===== config.mk =====
export PLATFORM = asap7
export DESIGN_NAME = mem_cmd_queue_flat
export DESIGN_NICKNAME = d
export VERILOG_FILES = /design/src/rtl/mem_ctrl_pkg.sv /design/src/rtl/mem_cmd_queue_if.sv /design/src/rtl/sync_fifo.sv /design/src/rtl/mem_cmd_queue.sv /design/src/flat_wrapper.sv
export SDC_FILE = /design/constraint.sdc
export NUM_CORES = 1
export LEC_CHECK = 0
export BUFFER_PORTS_ARGS = -buffer_cell BUFx4_ASAP7_75t_R
export CORE_UTILIZATION = 56
export CORNER = BC
export CTS_BUF_LIST = BUFx8_ASAP7_75t_R
export DETAILED_ROUTE_END_ITERATION = 10
export GPL_ROUTABILITY_DRIVEN = 0
export PLACE_DENSITY = 0.8
export SETUP_SLACK_MARGIN = 20.0
export SLEW_MARGIN = 20
export SYNTH_ARGS = -nofsm -noshare
export SYNTH_HDL_FRONTEND = slang
export SYNTH_SLANG_ARGS = --single-unit

===== constraint.sdc =====
# times in ps, capacitances in fF
create_clock -name clk -period 250 [get_ports clk]
set_input_delay 62.5 -clock clk [delete_from_list [all_inputs] [get_ports clk]]
set_output_delay 62.5 -clock clk [all_outputs]
set_load 1 [all_outputs]

===== src/rtl/mem_ctrl_pkg.sv =====
// mem_ctrl_pkg: shared widths and request record for the memory controller front-end.
package mem_ctrl_pkg;
    localparam int MEM_AW = 8;
    localparam int MEM_DW = 8;
    localparam int STAT_W = 16;
    typedef struct packed {
        logic              rd_wr;
        logic [MEM_AW-1:0] addr;
        logic [MEM_DW-1:0] wdata;
    } mem_req_t;
endpackage


===== src/rtl/mem_cmd_queue_if.sv =====
// mem_cmd_queue_if: host request/response handshakes plus the controller command pins.
interface mem_cmd_queue_if #(
    parameter int AW = 8,
    parameter int DW = 8
);
    logic          req_valid;
    logic          req_ready;
    logic          req_rd_wr;
    logic [AW-1:0] req_addr;
    logic [DW-1:0] req_wdata;
    logic          rsp_valid;
    logic          rsp_ready;
    logic [DW-1:0] rsp_data;
    logic          mem_rd_wr;
    logic          mem_rd_wr_valid;
    logic [AW-1:0] mem_addr;
    logic [DW-1:0] mem_wr_data;
    logic [DW-1:0] mem_rd_data;
    modport slave (
        input  req_valid, req_rd_wr, req_addr, req_wdata, rsp_ready, mem_rd_data,
        output req_ready, rsp_valid, rsp_data, mem_rd_wr, mem_rd_wr_valid, mem_addr, mem_wr_data
    );
    modport master (
        output req_valid, req_rd_wr, req_addr, req_wdata, rsp_ready, mem_rd_data,
        input  req_ready, rsp_valid, rsp_data, mem_rd_wr, mem_rd_wr_valid, mem_addr, mem_wr_data
    );
endinterface


===== src/rtl/sync_fifo.sv =====
// sync_fifo: power-of-two FIFO with registered count; head reads as zero while empty.
module sync_fifo #(
    parameter int WIDTH = 8,
    parameter int DEPTH = 4
) (
    input  logic                         clk,
    input  logic                         reset_n,
    input  logic                         push_i,
    input  logic                         pop_i,
    input  logic [WIDTH-1:0]             data_i,
    output logic [WIDTH-1:0]             data_o,
    output logic                         full_o,
    output logic                         empty_o,
    output logic [$clog2(DEPTH+1)-1:0]   count_o
);
    localparam int PW = $clog2(DEPTH);
    localparam int CW = $clog2(DEPTH + 1);

    logic [WIDTH-1:0] mem_q [DEPTH];
    logic [PW-1:0]    wr_ptr_q, rd_ptr_q;
    logic [CW-1:0]    count_q;
    logic             push_ok, pop_ok;

    assign full_o  = count_q == CW'(DEPTH);
    assign empty_o = count_q == '0;
    assign count_o = count_q;
    assign push_ok = push_i && !full_o;
    assign pop_ok  = pop_i && !empty_o;
    assign data_o  = empty_o ? '0 : mem_q[rd_ptr_q];

    // Storage needs no reset: contents are only visible through a valid count.
    always_ff @(posedge clk) begin
        if (push_ok) mem_q[wr_ptr_q] <= data_i;
    end

    // Pointers wrap naturally because DEPTH is a power of two.
    always_ff @(posedge clk or negedge reset_n) begin
        if (!reset_n) begin
            wr_ptr_q <= '0;
            rd_ptr_q <= '0;
            count_q  <= '0;
        end else begin
            wr_ptr_q <= wr_ptr_q + PW'(push_ok);
            rd_ptr_q <= rd_ptr_q + PW'(pop_ok);
            count_q  <= count_q + CW'(push_ok) - CW'(pop_ok);
        end
    end
endmodule


===== src/rtl/mem_cmd_queue.sv =====
// mem_cmd_queue: in-order request queue issuing one command per cycle to the 256x8 controller.
// Define MEM_CMD_QUEUE_STATS_EN to add saturating 16-bit read/write issue counters.
module mem_cmd_queue
    import mem_ctrl_pkg::*;
#(
    parameter int AW        = MEM_AW,
    parameter int DW        = MEM_DW,
    parameter int REQ_DEPTH = 4,
    parameter int RSP_DEPTH = 4
) (
    input  logic               clk,
    input  logic               reset_n,
    mem_cmd_queue_if.slave     bus
`ifdef MEM_CMD_QUEUE_STATS_EN
    ,
    output logic [STAT_W-1:0]  stat_rd_cnt,
    output logic [STAT_W-1:0]  stat_wr_cnt
`endif
);
    localparam int QCW = $clog2(REQ_DEPTH + 1);
    localparam int RCW = $clog2(RSP_DEPTH + 1);

    mem_req_t      req_in, req_head;
    logic          req_full, req_empty, rsp_full, rsp_empty;
    logic [QCW-1:0] req_count;
    logic [RCW-1:0] rsp_count;
    logic          req_push, rsp_pop, issue, issue_rd, capture;
    logic [1:0]    inflight_q, inflight_d, rd_pipe_q, rd_pipe_d;
    logic          mem_valid_q, mem_rd_wr_q;
    logic [AW-1:0] mem_addr_q;
    logic [DW-1:0] mem_wr_data_q;
    logic          unused_flags;

    assign req_in = '{rd_wr: bus.req_rd_wr, addr: MEM_AW'(bus.req_addr), wdata: MEM_DW'(bus.req_wdata)};

    sync_fifo #(.WIDTH($bits(mem_req_t)), .DEPTH(REQ_DEPTH)) u_req_fifo (
        .clk(clk), .reset_n(reset_n), .push_i(req_push), .pop_i(issue),
        .data_i(req_in), .data_o(req_head), .full_o(req_full), .empty_o(req_empty), .count_o(req_count)
    );

    sync_fifo #(.WIDTH(DW), .DEPTH(RSP_DEPTH)) u_rsp_fifo (
        .clk(clk), .reset_n(reset_n), .push_i(capture), .pop_i(rsp_pop),
        .data_i(bus.mem_rd_data), .data_o(bus.rsp_data), .full_o(rsp_full), .empty_o(rsp_empty), .count_o(rsp_count)
    );

    // Reads need a response slot reserved against both stored and in-flight data; same-edge pops are not credited.
    always_comb begin
        req_push   = bus.req_valid && !req_full;
        rsp_pop    = bus.rsp_ready && !rsp_empty;
        issue      = !req_empty && (!req_head.rd_wr || (int'(rsp_count) + int'(inflight_q) < RSP_DEPTH));
        issue_rd   = issue && req_head.rd_wr;
        capture    = rd_pipe_q[1];
        rd_pipe_d  = {rd_pipe_q[0], issue_rd};
        inflight_d = inflight_q + {1'b0, issue_rd} - {1'b0, capture};
    end

    // Command register: address and data hold between issues; capture pipe tracks controller read latency.
    always_ff @(posedge clk or negedge reset_n) begin
        if (!reset_n) begin
            mem_valid_q   <= 1'b0;
            mem_rd_wr_q   <= 1'b0;
            mem_addr_q    <= '0;
            mem_wr_data_q <= '0;
            rd_pipe_q     <= '0;
            inflight_q    <= '0;
        end else begin
            mem_valid_q <= issue;
            rd_pipe_q   <= rd_pipe_d;
            inflight_q  <= inflight_d;
            if (issue) begin
                mem_rd_wr_q   <= req_head.rd_wr;
                mem_addr_q    <= AW'(req_head.addr);
                mem_wr_data_q <= DW'(req_head.wdata);
            end
        end
    end

    assign bus.req_ready       = !req_full;
    assign bus.rsp_valid       = !rsp_empty;
    assign bus.mem_rd_wr_valid = mem_valid_q;
    assign bus.mem_rd_wr       = mem_rd_wr_q;
    assign bus.mem_addr        = mem_addr_q;
    assign bus.mem_wr_data     = mem_wr_data_q;
    assign unused_flags        = ^{req_count, rsp_full};

`ifdef MEM_CMD_QUEUE_STATS_EN
    logic [STAT_W-1:0] stat_rd_q, stat_wr_q;

    // Issue counters stick at all-ones instead of wrapping.
    always_ff @(posedge clk or negedge reset_n) begin
        if (!reset_n) begin
            stat_rd_q <= '0;
            stat_wr_q <= '0;
        end else begin
            if (issue_rd && stat_rd_q != '1) stat_rd_q <= stat_rd_q + STAT_W'(1);
            if (issue && !req_head.rd_wr && stat_wr_q != '1) stat_wr_q <= stat_wr_q + STAT_W'(1);
        end
    end

    assign stat_rd_cnt = stat_rd_q;
    assign stat_wr_cnt = stat_wr_q;
`endif
endmodule

===== src/flat_wrapper.sv =====
// flat-port wrapper written by rule: the top's interface ports become plain ports
module mem_cmd_queue_flat import mem_ctrl_pkg::*;
#(
    parameter int AW        = MEM_AW,
    parameter int DW        = MEM_DW,
    parameter int REQ_DEPTH = 4,
    parameter int RSP_DEPTH = 4
)
  (clk, reset_n, bus_req_valid, bus_req_rd_wr, bus_req_addr, bus_req_wdata, bus_rsp_ready, bus_mem_rd_data, bus_req_ready, bus_rsp_valid, bus_rsp_data, bus_mem_rd_wr, bus_mem_rd_wr_valid, bus_mem_addr, bus_mem_wr_data);
  mem_cmd_queue_if #(.AW(AW), .DW(DW)) bus_i ();
  input  logic clk;
  input  logic reset_n;
  input wire logic [$bits(bus_i.req_valid)-1:0] bus_req_valid;
  input wire logic [$bits(bus_i.req_rd_wr)-1:0] bus_req_rd_wr;
  input wire logic [$bits(bus_i.req_addr)-1:0] bus_req_addr;
  input wire logic [$bits(bus_i.req_wdata)-1:0] bus_req_wdata;
  input wire logic [$bits(bus_i.rsp_ready)-1:0] bus_rsp_ready;
  input wire logic [$bits(bus_i.mem_rd_data)-1:0] bus_mem_rd_data;
  output wire logic [$bits(bus_i.req_ready)-1:0] bus_req_ready;
  output wire logic [$bits(bus_i.rsp_valid)-1:0] bus_rsp_valid;
  output wire logic [$bits(bus_i.rsp_data)-1:0] bus_rsp_data;
  output wire logic [$bits(bus_i.mem_rd_wr)-1:0] bus_mem_rd_wr;
  output wire logic [$bits(bus_i.mem_rd_wr_valid)-1:0] bus_mem_rd_wr_valid;
  output wire logic [$bits(bus_i.mem_addr)-1:0] bus_mem_addr;
  output wire logic [$bits(bus_i.mem_wr_data)-1:0] bus_mem_wr_data;
  assign bus_i.req_valid = bus_req_valid;
  assign bus_i.req_rd_wr = bus_req_rd_wr;
  assign bus_i.req_addr = bus_req_addr;
  assign bus_i.req_wdata = bus_req_wdata;
  assign bus_i.rsp_ready = bus_rsp_ready;
  assign bus_i.mem_rd_data = bus_mem_rd_data;
  assign bus_req_ready = bus_i.req_ready;
  assign bus_rsp_valid = bus_i.rsp_valid;
  assign bus_rsp_data = bus_i.rsp_data;
  assign bus_mem_rd_wr = bus_i.mem_rd_wr;
  assign bus_mem_rd_wr_valid = bus_i.mem_rd_wr_valid;
  assign bus_mem_addr = bus_i.mem_addr;
  assign bus_mem_wr_data = bus_i.mem_wr_data;
  mem_cmd_queue #(.AW(AW), .DW(DW), .REQ_DEPTH(REQ_DEPTH), .RSP_DEPTH(RSP_DEPTH)) u_core (.clk(clk), .reset_n(reset_n), .bus(bus_i));
endmodule

==> impl_results.md, run 1 <==
- Clock-pin slew on the worst setup and hold paths: 13 ps
- Syn avg cell area: roughly 0.13 um^2
- Synth area leaders: DFFHQNx1 32%, DFFASRHQNx1 15%, NAND2x1 8.3%, OA211x2 6.8%, AO21x1 6.7%
- Max Cap Viol: 0
- Via count: 5960
- Die area: 217.6 um^2
- Most common cell after layout, fill and taps aside: DFFHQNx1
- Post-route ant nets: 0
- Synth cell types: 31
- Antenna Cells: 0
- Initial Util: 57.77%
- Clock Latency Late Sink: 47 ps
- Final setup vio count: 7
- Wire length per cell: 1.840 um
- Crit Path Class: reg -> out
- Ratio of final minimum period to clock period: 102.5%
- Cell accounting for the most synthesized area: DFFHQNx1
- #FFs+latches synth: 136
- Syn Inst Count: 680
- Via-per-instance ratio: 6.804
- CORE AREA: approximately 160 um^2
- Final worst clock skew: roughly 3.4 ps
- Layout Nets: around 800
- TritonCTS clock tree: done
- Most frequent cells in the layout: 100 x DFFHQNx1, 86 x INVx1, 82 x NAND2x1, 70 x AO21x1
- Fmax: between 3000 and 4000 MHz
- Worst Hold Class: in -> async
- Hold Violations, Final: 0
- CP required: between 150 and 200 ps
- RSZ-0062 raised after global routing: true
- Status: complete, but fails checks
- Die width: 14.75 um
- Async set-reset flop share out of synthesis: between 20% and 30%
- Clock Tree Buf Depth: 2
- Peak VDD IR: 11.36 mV
- Critical path arrival: between 150 and 200 ps
- Largest net degree at the start of global routing: 67
- Post-CTS Hold Buffers: 0
- IO Port Bufs: 56
- Failing checks: setup timing
- Die H: 14.75 um
- Worst setup EP type: output port
- Cell leakage power: about 62 nW
- Fillers: 799
- Netlist Area Pre-Place: 91.05 um^2
- Final Slew Violations: 0
- Top cell type's share of synthesized area: between 30% and 40%
- Final min period: roughly 260 ps
- Final Util: 66.52%
- Rows: 46
- Sequential area share after synthesis: a little under half
- I/O Pins: 57
- Detailed placer's ending HPWL: 1059 um
- Ys Warns: 1
- P per Cell Area: 50130 nW/um^2
- R2R Setup Slk: 29 ps
- WL final: approximately 1600 um
- Vias in the first global route: 5490
- Fin worst setup slack: -6.255 ps
- Least-Margin Pin Slew: 125.1 ps
- CP startpoint kind: flip-flop
- Drt first pass iters: 4
- First-pass GRT wire length: roughly 2600 um
- H-tree levels: 4
- Root Buffer: BUFx8
- Residual DRC: 0
- GRT overflow: 0
- Critical path fanouts, max: 8
- Number of buffers created by CTS: 17
- Slew margin rel.: around 61%
- Top_reg_cell synth: DFFHQNx1
- DR iter-0 viols: 167
- Share of cells above drive strength 1: 33.29%
- Area grow syn2layout: 15.15%
- GR Util All Layers: 9.262%
- Pre-CTS setup slack: 25.02 ps
- Clk sinks: around 140
## layout make-up
| cell class | instances | area, um^2 | area share [%] |
|---|---|---|---|
| sequential | 136 | 42.81 | 40.83 |
| multi-input combinational | 408 | 40.62 | 38.74 |
| timing repair buffer | 86 | 9.185 | 8.761 |
| inverter | 86 | 3.791 | 3.616 |
| clock buffer | 18 | 3.149 | 3.004 |
| tap | 92 | 2.683 | 2.559 |
| tie | 36 | 1.575 | 1.502 |
| clock inverter | 14 | 1.035 | 0.9873 |
## sequential cells by signal (all words and copies together), names as in the netlist, 3 cells and up
register,count
u_core.u_rsp_fifo.mem_q,32
u_core.u_rsp_fifo.count_o,3
u_core.bus.mem_addr,8
u_core.u_req_fifo.count_o,3
u_core.u_req_fifo.mem_q,68
u_core.bus.mem_wr_data,8
## metrics by stage
step | instance area [um^2] | TNS [ps] | cells | hold slack (ps) | power (mW)
after detailed placement | 98.76 | 0 | 832 | 31.13 | 4.454
after global placement | 98.76 | 0 | 832 | 31.08 | 4.413
after floorplan | 92.58 | 0 | 715 | 30.83 | 4.095
final | 104.8 | -37.42 | 876 | 28.13 | 5.256
after global routing | 104.8 | -89.41 | 876 | 25.39 | 5.425
after CTS | 103.2 | -18.24 | 866 | 27.78 | 5.136
## critical path: stages (launching register included)
cell and delay [ps]:
DFFASRHQNx1 44, BUFx3 19, BUFx6f 18, NAND2x2 6
OA211x2 27, OA21x2 18, BUFx6f 12
## final timing paths
check | end | cells past startpoint | startpoint
max | bus_rsp_data[0] | 6 | u_core.u_rsp_fifo.rd_ptr_q[1]$_DFF_PN0_
min | u_core.rd_pipe_q[1]$_DFF_PN0_ | 1 | reset_n
max reg2reg | u_core.bus.mem_addr[0]$_DFFE_PN0P_ | 4 | u_core.u_req_fifo.rd_ptr_q[0]$_DFF_PN0_
min reg2reg | u_core.rd_pipe_q[1]$_DFF_PN0_ | 1 | u_core.rd_pipe_q[0]$_DFF_PN0_
max in group asynchronous | u_core.bus.mem_wr_data[2]$_DFFE_PN0P_ | 1 | reset_n
min in group clk | u_core.rd_pipe_q[1]$_DFF_PN0_ | 1 | u_core.rd_pipe_q[0]$_DFF_PN0_
## cell families (layout without fill, tap and decap cells)
logic type / Yosys count / count (layout) / share of synthesized area [%]
fa+ha+maj: 1 / 1 / 0.2242
other cells: 1 / 36 / 0.04804
compound gates: 195 / 195 / 21.94
xor+xnor: 15 / 15 / 2.642
buf+inv: 136 / 204 / 8.743
flops: 136 / 136 / 47.01
simple gates: 196 / 197 / 19.39
## repair_timing
item                       4_1_cts  5_1_grt
setup buffers                    2        6
setup endpoints to repair        9       21
pin swaps                        0       14
cloned                           0        4
resized for setup                2       21
## power breakdown
group          internal, mW  switching, mW
combinational          1.55           1.14
sequential             1.58          0.310
clock                 0.350          0.327
total                  3.48           1.78
## synth_stat cells (2+ instances only)
cell type and n:
AND2x2 5, AND3x1 8, AND4x1 8, AO21x1 70, AOI21x1 2, BUFx2 34, BUFx3 13, BUFx6f 2
DFFASRHQNx1 36, DFFHQNx1 100, INVx1 85, NAND2x1 86, NOR2x1 60, OA211x2 53, OA21x2 60, OAI21x1 7
OR2x2 2, OR3x1 7, OR4x1 17, XNOR2x2 14
## per-layer routing
layer,up-vias,wire length (um),GRT usage (%)
M2,3221,586,20.53
M7,-,0,0
M5,0,44,2.857
M4,47,143,2.520
M6,0,0,0
M3,315,838,19.17
M1,2377,-,-
No activity file was read; power rests on OpenSTA's default activity.
==> run 2, diff against run 1 <==
--- a/config.mk
+++ b/config.mk
@@ -5,6 +5,7 @@
 export SDC_FILE = /design/constraint.sdc
 export NUM_CORES = 1
 export LEC_CHECK = 0
+export ABC_AREA = 1
 export BUFFER_PORTS_ARGS = -buffer_cell BUFx4_ASAP7_75t_R
 export CORE_UTILIZATION = 56
 export CORNER = BC
==> impl_results.md, run 2 <==
- Detailed placer's ending HPWL: 1058 um
- IO Port Bufs: 56
- CORE AREA: about 160 um^2
- Routed wl M4: 135 um
- First-pass GRT wire length: 2627 um
- Netlist Area Pre-Place: 90.03 um^2
- Peak VDD IR: between 10 and 15 mV
- Drt first pass iters: 3
- Worst setup EP type: output port
- Critical path arrival: ~190 ps
- Ys Warns: 1
- Initial Util: 57.37%
- #FFs+latches synth: 136
- Number of buffers created by CTS: 17
- Clock-pin slew on the worst setup and hold paths: around 14 ps
- Synth area leaders: DFFHQNx1 32%, DFFASRHQNx1 15%, AO21x1 11%, OA21x2 9.6%, NAND2x1 9.1%
- Critical path fanouts, max: 8
- Top_reg_cell synth: DFFHQNx1
- Worst R2R Path Depth: 11
- I/O Pins: 57
- Layout Nets: about 790
- Biggest regs: u_core.u_req_fifo.mem_q: 68 flops, u_core.u_rsp_fifo.mem_q: 32 flops
- Syn Inst Count: 649
- Critical R2R Capture: u_core.u_req_fifo.count_o[2]$_DFF_PN0_
- Clk sinks: around 140
- Via count: 5796
- M3 WL: 818 um
- WL final: 1602 um
- Via-per-instance ratio: 6.693
- Area grow syn2layout: 16.73%
- Top cell type's share of synthesized area: 32.39%
- Die width: 14.68 um
- Max reg flops: 68
- Antenna Cells: 0
- CP startpoint kind: flip-flop
- Die area: 215.5 um^2
- GRT overflow: 0
- Syn avg cell area: 0.1387 um^2
- Sequential area share after synthesis: a little under half
- Crit Path Class: reg -> out
- Largest net degree at the start of global routing: 37
- Synth top cells by count: 113 x AO21x1, 100 x DFFHQNx1, 94 x NAND2x1
- Placement Cell Area: around 100 um^2
- Slew margin rel.: 63.97%
- Root Buffer: BUFx8
- Final Slew Violations: 0
- TritonCTS clock tree: done
- Cell leakage power: a little under 60 nW
- Vias in the first global route: 5594
- Most frequent cells in the layout: 113 x AO21x1, 100 x DFFHQNx1, 94 x NAND2x1, 85 x OA21x2, 60 x INVx1
- Post-CTS Hold Buffers: 0
- Cell accounting for the most synthesized area: DFFHQNx1
- Status: finished, final reports clean
- Worst Hold Class: in -> async
- Least-Margin Pin Slew: 115.3 ps
- Hold Violations, Final: 0
- Routed length on M2: 607 um
- Final setup vio count: 0
- Fmax: 4032 MHz
- GR Util All Layers: 9.506%
- Total power: 5.291 mW
- Ratio of final minimum period to clock period: 99.20%
- Worst r2r src: u_core.u_req_fifo.rd_ptr_q[0]$_DFF_PN0_
- Die H: ~15 um
- Final min period: 248.0 ps
- Clock Tree Buf Depth: 2
- RSZ-0062 raised after global routing: true
- Biggest register: u_core.u_req_fifo.mem_q
- P per Cell Area: around 50000 nW/um^2
- Rows: 46
- Share of cells above drive strength 1: between 30% and 40%
- Residual DRC: 0
- Max Cap Viol: 0
- Top-count cell post-synth: AO21x1
- CP required: 188 ps
- Most common cell after layout, fill and taps aside: AO21x1
- DR iter-0 viols: ~140
- Synth cell types: 29
- Clock Latency Late Sink: 48 ps
- H-tree levels: 4
- Wire length per cell: 1.850 um
- Non-Filler Cell Area, Final: 105.1 um^2
- Async set-reset flop share out of synthesis: 26.47%
- Post-route ant nets: 0
- R2R Setup Slk: 20 ps
- Final worst clock skew: 3.820 ps
==> run 2: changes by cell type in the layout (fill, tap and decap cells not counted), moves of 11 or more <==
| cell | delta |
|---|---|
| AND3x1 | +11 |
| OA211x2 | -53 |
| AOI21x1 | +26 |
| INVx1 | -26 |
| XNOR2x2 | -12 |
| XOR2x2 | +14 |
| NAND2x1 | +12 |
| NOR2x1 | -36 |
| AO21x1 | +43 |
| OR4x1 | -17 |
| OA21x2 | +25 |
==> run 2: area by class of cell <==
| type | instances | area (um^2) |
|---|---|---|
| Clock buffer | 18 | 3.149 |
| Fill cell | 828 | 51.85 |
| Sequential cell | 136 | 42.81 |
| Tie cell | 36 | 1.575 |
| Multi-Input combinational cell | 410 | 41.09 |
| Inverter | 68 | 3.251 |
| Tap cell | 92 | 2.683 |
| Clock inverter | 14 | 1.035 |
| Timing Repair Buffer | 90 | 9.360 |
| Timing Repair inverter | 2 | 0.1458 |
==> run 2: power by group <==
group / total [mW] / switching [mW] / leakage [nW] / internal (mW)
Clock: 0.678 / 0.327 / 3.44 / 0.350
Sequential: 1.90 / 0.317 / 18.9 / 1.58
Combinational: 2.72 / 1.25 / 37.2 / 1.46
==> run 2: metal layers <==
| metal | vias up | GRT usage (%) | part of all wire (%) |
|---|---|---|---|
| M1 | 2292 | - | - |
| M4 | 44 | 2.866 | 8.4 |
| M3 | 305 | 19.81 | 51 |
| M5 | 0 | 2.676 | 2.6 |
| M6 | 0 | 0 | 0 |
| M2 | 3155 | 20.89 | 38 |
| M7 | - | 0 | 0 |
==> run 2: metrics by stage <==
step / cells / setup TNS [ps] / worst slack, ps / hold WS (ps) / util, %
3_5_place_dp: 812 / 0 / 3.427 / 31.04 / 62.62
6_report: 866 / 0 / 2.000 / 23.70 / 66.96
2_1_floorplan: 684 / 0 / 12.89 / 30.83 / -
3_3_place_gp: 812 / 0 / 8.932 / 31.31 / 62.62
5_1_grt: 866 / -22.67 / -4.235 / 23.49 / 66.96
4_1_cts: 862 / 0 / 2.148 / 25.50 / 66.54
==> run 2: what timing repair did <==
item	4_1_cts	5_1_grt
setup buffers	16	4
pin swaps	14	15
cloned	2	0
gates resized for setup	21	5
endpoints found under the setup margin	27	10
==> run 2: cells by family after synthesis <==
| logic type | count (synthesis) | share of synthesized area (%) |
|---|---|---|
| other cells | 1 | 0.04858 |
| fa+ha+maj | 1 | 0.2267 |
| compound gates | 231 | 24.92 |
| buf+inv | 102 | 7.109 |
| simple gates | 160 | 16.92 |
| xor+xnor | 18 | 3.223 |
| flops | 136 | 47.55 |
==> run 2: worst max path at each step <==
stage	from	endpoint	cells past startpoint
2_1_floorplan	u_core.u_req_fifo.count_o[0]$_DFF_PN0_	u_core.u_req_fifo.count_o[2]$_DFF_PN0_	9
3_3_place_gp	u_core.u_req_fifo.rd_ptr_q[0]$_DFF_PN0_	u_core.u_req_fifo.count_o[2]$_DFF_PN0_	10
3_5_place_dp	u_core.u_req_fifo.rd_ptr_q[0]$_DFF_PN0_	u_core.u_req_fifo.count_o[2]$_DFF_PN0_	10
4_1_cts	u_core.u_rsp_fifo.rd_ptr_q[0]$_DFF_PN0_	bus_rsp_data[4]	6
5_1_grt	u_core.u_rsp_fifo.rd_ptr_q[0]$_DFF_PN0_	bus_rsp_data[0]	6
6_report	u_core.u_rsp_fifo.rd_ptr_q[0]$_DFF_PN0_	bus_rsp_data[0]	6
==> run 2: critical path: stages, from the launching register on <==
cell         delay [ps]
DFFASRHQNx1          46
BUFx3                21
INVx4                 9
AO21x1               17
AO21x1               17
AOI21x1              10
BUFx4f               15
==> run 3, diff against run 2 <==
--- a/config.mk
+++ b/config.mk
@@ -7,7 +7,7 @@
 export LEC_CHECK = 0
 export ABC_AREA = 1
 export BUFFER_PORTS_ARGS = -buffer_cell BUFx4_ASAP7_75t_R
-export CORE_UTILIZATION = 56
+export CORE_UTILIZATION = 57
 export CORNER = BC
 export CTS_BUF_LIST = BUFx8_ASAP7_75t_R
 export DETAILED_ROUTE_END_ITERATION = 10
@@ -17,4 +17,6 @@
 export SLEW_MARGIN = 20
 export SYNTH_ARGS = -nofsm -noshare
 export SYNTH_HDL_FRONTEND = slang
+export SYNTH_HIERARCHICAL = 1
+export SYNTH_MINIMUM_KEEP_SIZE = 0
 export SYNTH_SLANG_ARGS = --single-unit
==> impl_results.md, run 3 <==
- Crit path max-delay family: XOR/XNOR gates
- CORE AREA: 205.5 um^2
- TritonCTS clock tree: done
- FF/Latch Area: 42.81 um^2
- CP required: 285 ps
- Critical path arrival: between 200 and 300 ps
- Failing checks: setup timing
- Final Util: 65.02%
- Most frequent cells in the layout: 152 x INVx1, 122 x OAI21x1, 118 x NAND2x1, 102 x NAND3x1, 102 x AO21x1
- Clock-pin slew on the worst setup and hold paths: 12 ps
- Final setup vio count: 1
- Slew margin rel.: 42.27%
- CP max-delay cell: DFFASRHQNx1
- Number of buffers created by CTS: 17
- Die width: 16.42 um
- Wire length per cell: between 1.5 and 2 um
- Layout Nets: 1029
- H-tree levels: 4
- Critical Path, Cell by Cell: INVx2 -> AO21x1 -> AO21x1 -> AOI21x1 -> NAND2x2 -> NAND2x2 -> INVx3 -> OAI21x1 -> XOR2x2 -> NAND2x1 -> FAx1 -> XOR2x2 -> XOR2x2
- Ratio of final minimum period to clock period: 105.2%
- Worst setup EP type: flip-flop
- Worst path max stage delay: 51 ps
- Max Cap Viol: 0
- Worst Hold Class: in -> async
- Least-Margin Pin Slew: 184.7 ps
- Largest net degree at the start of global routing: between 60 and 70
- Syn avg cell area: 0.1313 um^2
- Final Slew Violations: 0
- Peak VDD IR: 18.74 mV
- Crit-path most repeated cell: XOR2x2
- Post-route insts no fill: roughly 1100
- Rows: 53
- Clk sinks: roughly 140
- Crit Path Class: reg -> reg
- Detailed placer's ending HPWL: 1334 um
- Residual DRC: 0
- Critical path fanouts, max: 4
- WL final: 2033 um
- Clock Tree Buf Depth: 2
- Initial Util: 57.67%
- Max reg flops: 68
- Syn Inst Count: roughly 900
- Biggest register: u_core/u_req_fifo/mem_q
- Status: complete, but fails checks
- Area of the multi-input gates: 60.86 um^2
- Share of cells above drive strength 1: 20.57%
- Final worst clock skew: 3.822 ps
- Cell leakage power: 75.52 nW
- Clock Latency Late Sink: 48 ps
- Fin worst setup slack: -13.04 ps
- Die area: between 200 and 300 um^2
- Most common cell after layout, fill and taps aside: INVx1
- GR Util All Layers: 9.478%
- P per Cell Area: 45580 nW/um^2
- DR iter-0 viols: between 100 and 150
- Root Buffer: BUFx8
- Fmax: 3802 MHz
- Via-per-instance ratio: 6.616
- Die H: approximately 16 um
- Post-route ant nets: 0
- CP startpoint kind: flip-flop
- Setup TNS: -13.04 ps
- Vias in the first global route: approximately 6800
- Total power: 6.091 mW
- Netlist Area Pre-Place: 118.5 um^2
- Ys Warns: 35
- Drt first pass iters: 4
- Hold Violations, Final: 0
- Via count: 7390
- Area grow syn2layout: 12.74%
- RSZ-0062 raised after global routing: true
- Final min period: 263.0 ps
- Biggest regs: u_core/u_req_fifo/mem_q: 68 flops, u_core/u_rsp_fifo/mem_q: 32 flops
- GRT overflow: 0
- Fillers: 1038
- I/O Pins: 57
- Antenna Cells: 0
- First-pass GRT wire length: ~3300 um
- # placed instances: approximately 1100
- IO Port Bufs: 56
- CP Buf/Inv Count: 2
run 3: cell types whose count changed in the layout (fill, tap and decap cells not counted), sizes merged, moves of 2 or more:
cell	change
NOR2	-21
XOR2	+2
AND3	-19
OAI21	+118
NAND2	+23
OA21	-85
INV	+92
AO21	-11
BUF	+36
NAND3	+104
run 3: path summary, 6_finish.rpt:
| path | from | to | slack, ps | depth (start not counted) |
|---|---|---|---|---|
| setup / recovery | u_core/u_req_fifo/rd_ptr_q[1]$_DFF_PN0_ | u_core/u_req_fifo/count_o[2]$_DFF_PN0_ | -13 | 13 |
| hold / removal | reset_n | u_core/bus.mem_addr[5]$_DFFE_PN0P_ | 25 | 1 |
| setup reg to reg | u_core/u_req_fifo/rd_ptr_q[1]$_DFF_PN0_ | u_core/u_req_fifo/count_o[2]$_DFF_PN0_ | -13 | 13 |
| hold reg to reg | u_core/rd_pipe_q[0]$_DFF_PN0_ | u_core/rd_pipe_q[1]$_DFF_PN0_ | 31 | 1 |
| max in group asynchronous | reset_n | u_core/u_rsp_fifo/rd_ptr_q[0]$_DFF_PN0_ | 203 | 1 |
| min in group clk | u_core/rd_pipe_q[0]$_DFF_PN0_ | u_core/rd_pipe_q[1]$_DFF_PN0_ | 31 | 1 |
run 3: per-stage QoR:
stage	area, um^2	hold slack, ps	setup slack (ps)
2_1_floorplan	120.4	30.83	-61.32
3_3_place_gp	126.1	31.37	-14.75
3_5_place_dp	126.1	31.33	-21.36
4_1_cts	132.2	25.82	-10.44
5_1_grt	133.6	24.19	-17.47
6_report	133.6	25.32	-13.04
run 3: final cells by class:
type	count	area share [%]
Clock buffer	19	2.487
Clock inverter	13	0.7310
Inverter	162	5.499
Multi-Input combinational cell	519	45.54
Sequential cell	136	32.03
Tap cell	106	2.313
Tie cell	36	1.178
Timing Repair Buffer	125	10.17
Timing Repair inverter	1	0.05455
run 3: where the power goes:
part / internal, mW / total (mW) / switching, mW
clock: 0.366 / 0.700 / 0.333
combinational: 1.51 / 3.61 / 2.10
sequential: 1.55 / 1.78 / 0.232
run 3: routing by layer:
layer	wire (um)	GRT usage, %	up-vias	part of all wire (%)
M6	0	0	0	0
M4	166	2.569	47	8.2
M7	0	0	-	0
M2	764	22.02	4034	38
M5	50	2.467	0	2.5
M3	1051	19.25	333	52
M1	-	-	2976	-
run 3: worst register-to-register path, stage by stage, from the launching register on:
cell,delay (ps)
DFFASRHQNx1,51
INVx2,9
AO21x1,17
AO21x1,17
AOI21x1,14
NAND2x2,9
NAND2x2,11
INVx3,6
OAI21x1,7
XOR2x2,29
NAND2x1,10
FAx1,18
XOR2x2,28
XOR2x2,23
run 3: timing repair:
item | in CTS | in global routing
gates cloned | 3 | 3
pin swaps | 10 | 21
hold buffers | 0 | 0
setup endpoints to repair | 11 | 38
resized for setup | 25 | 16
setup buffers | 12 | 2
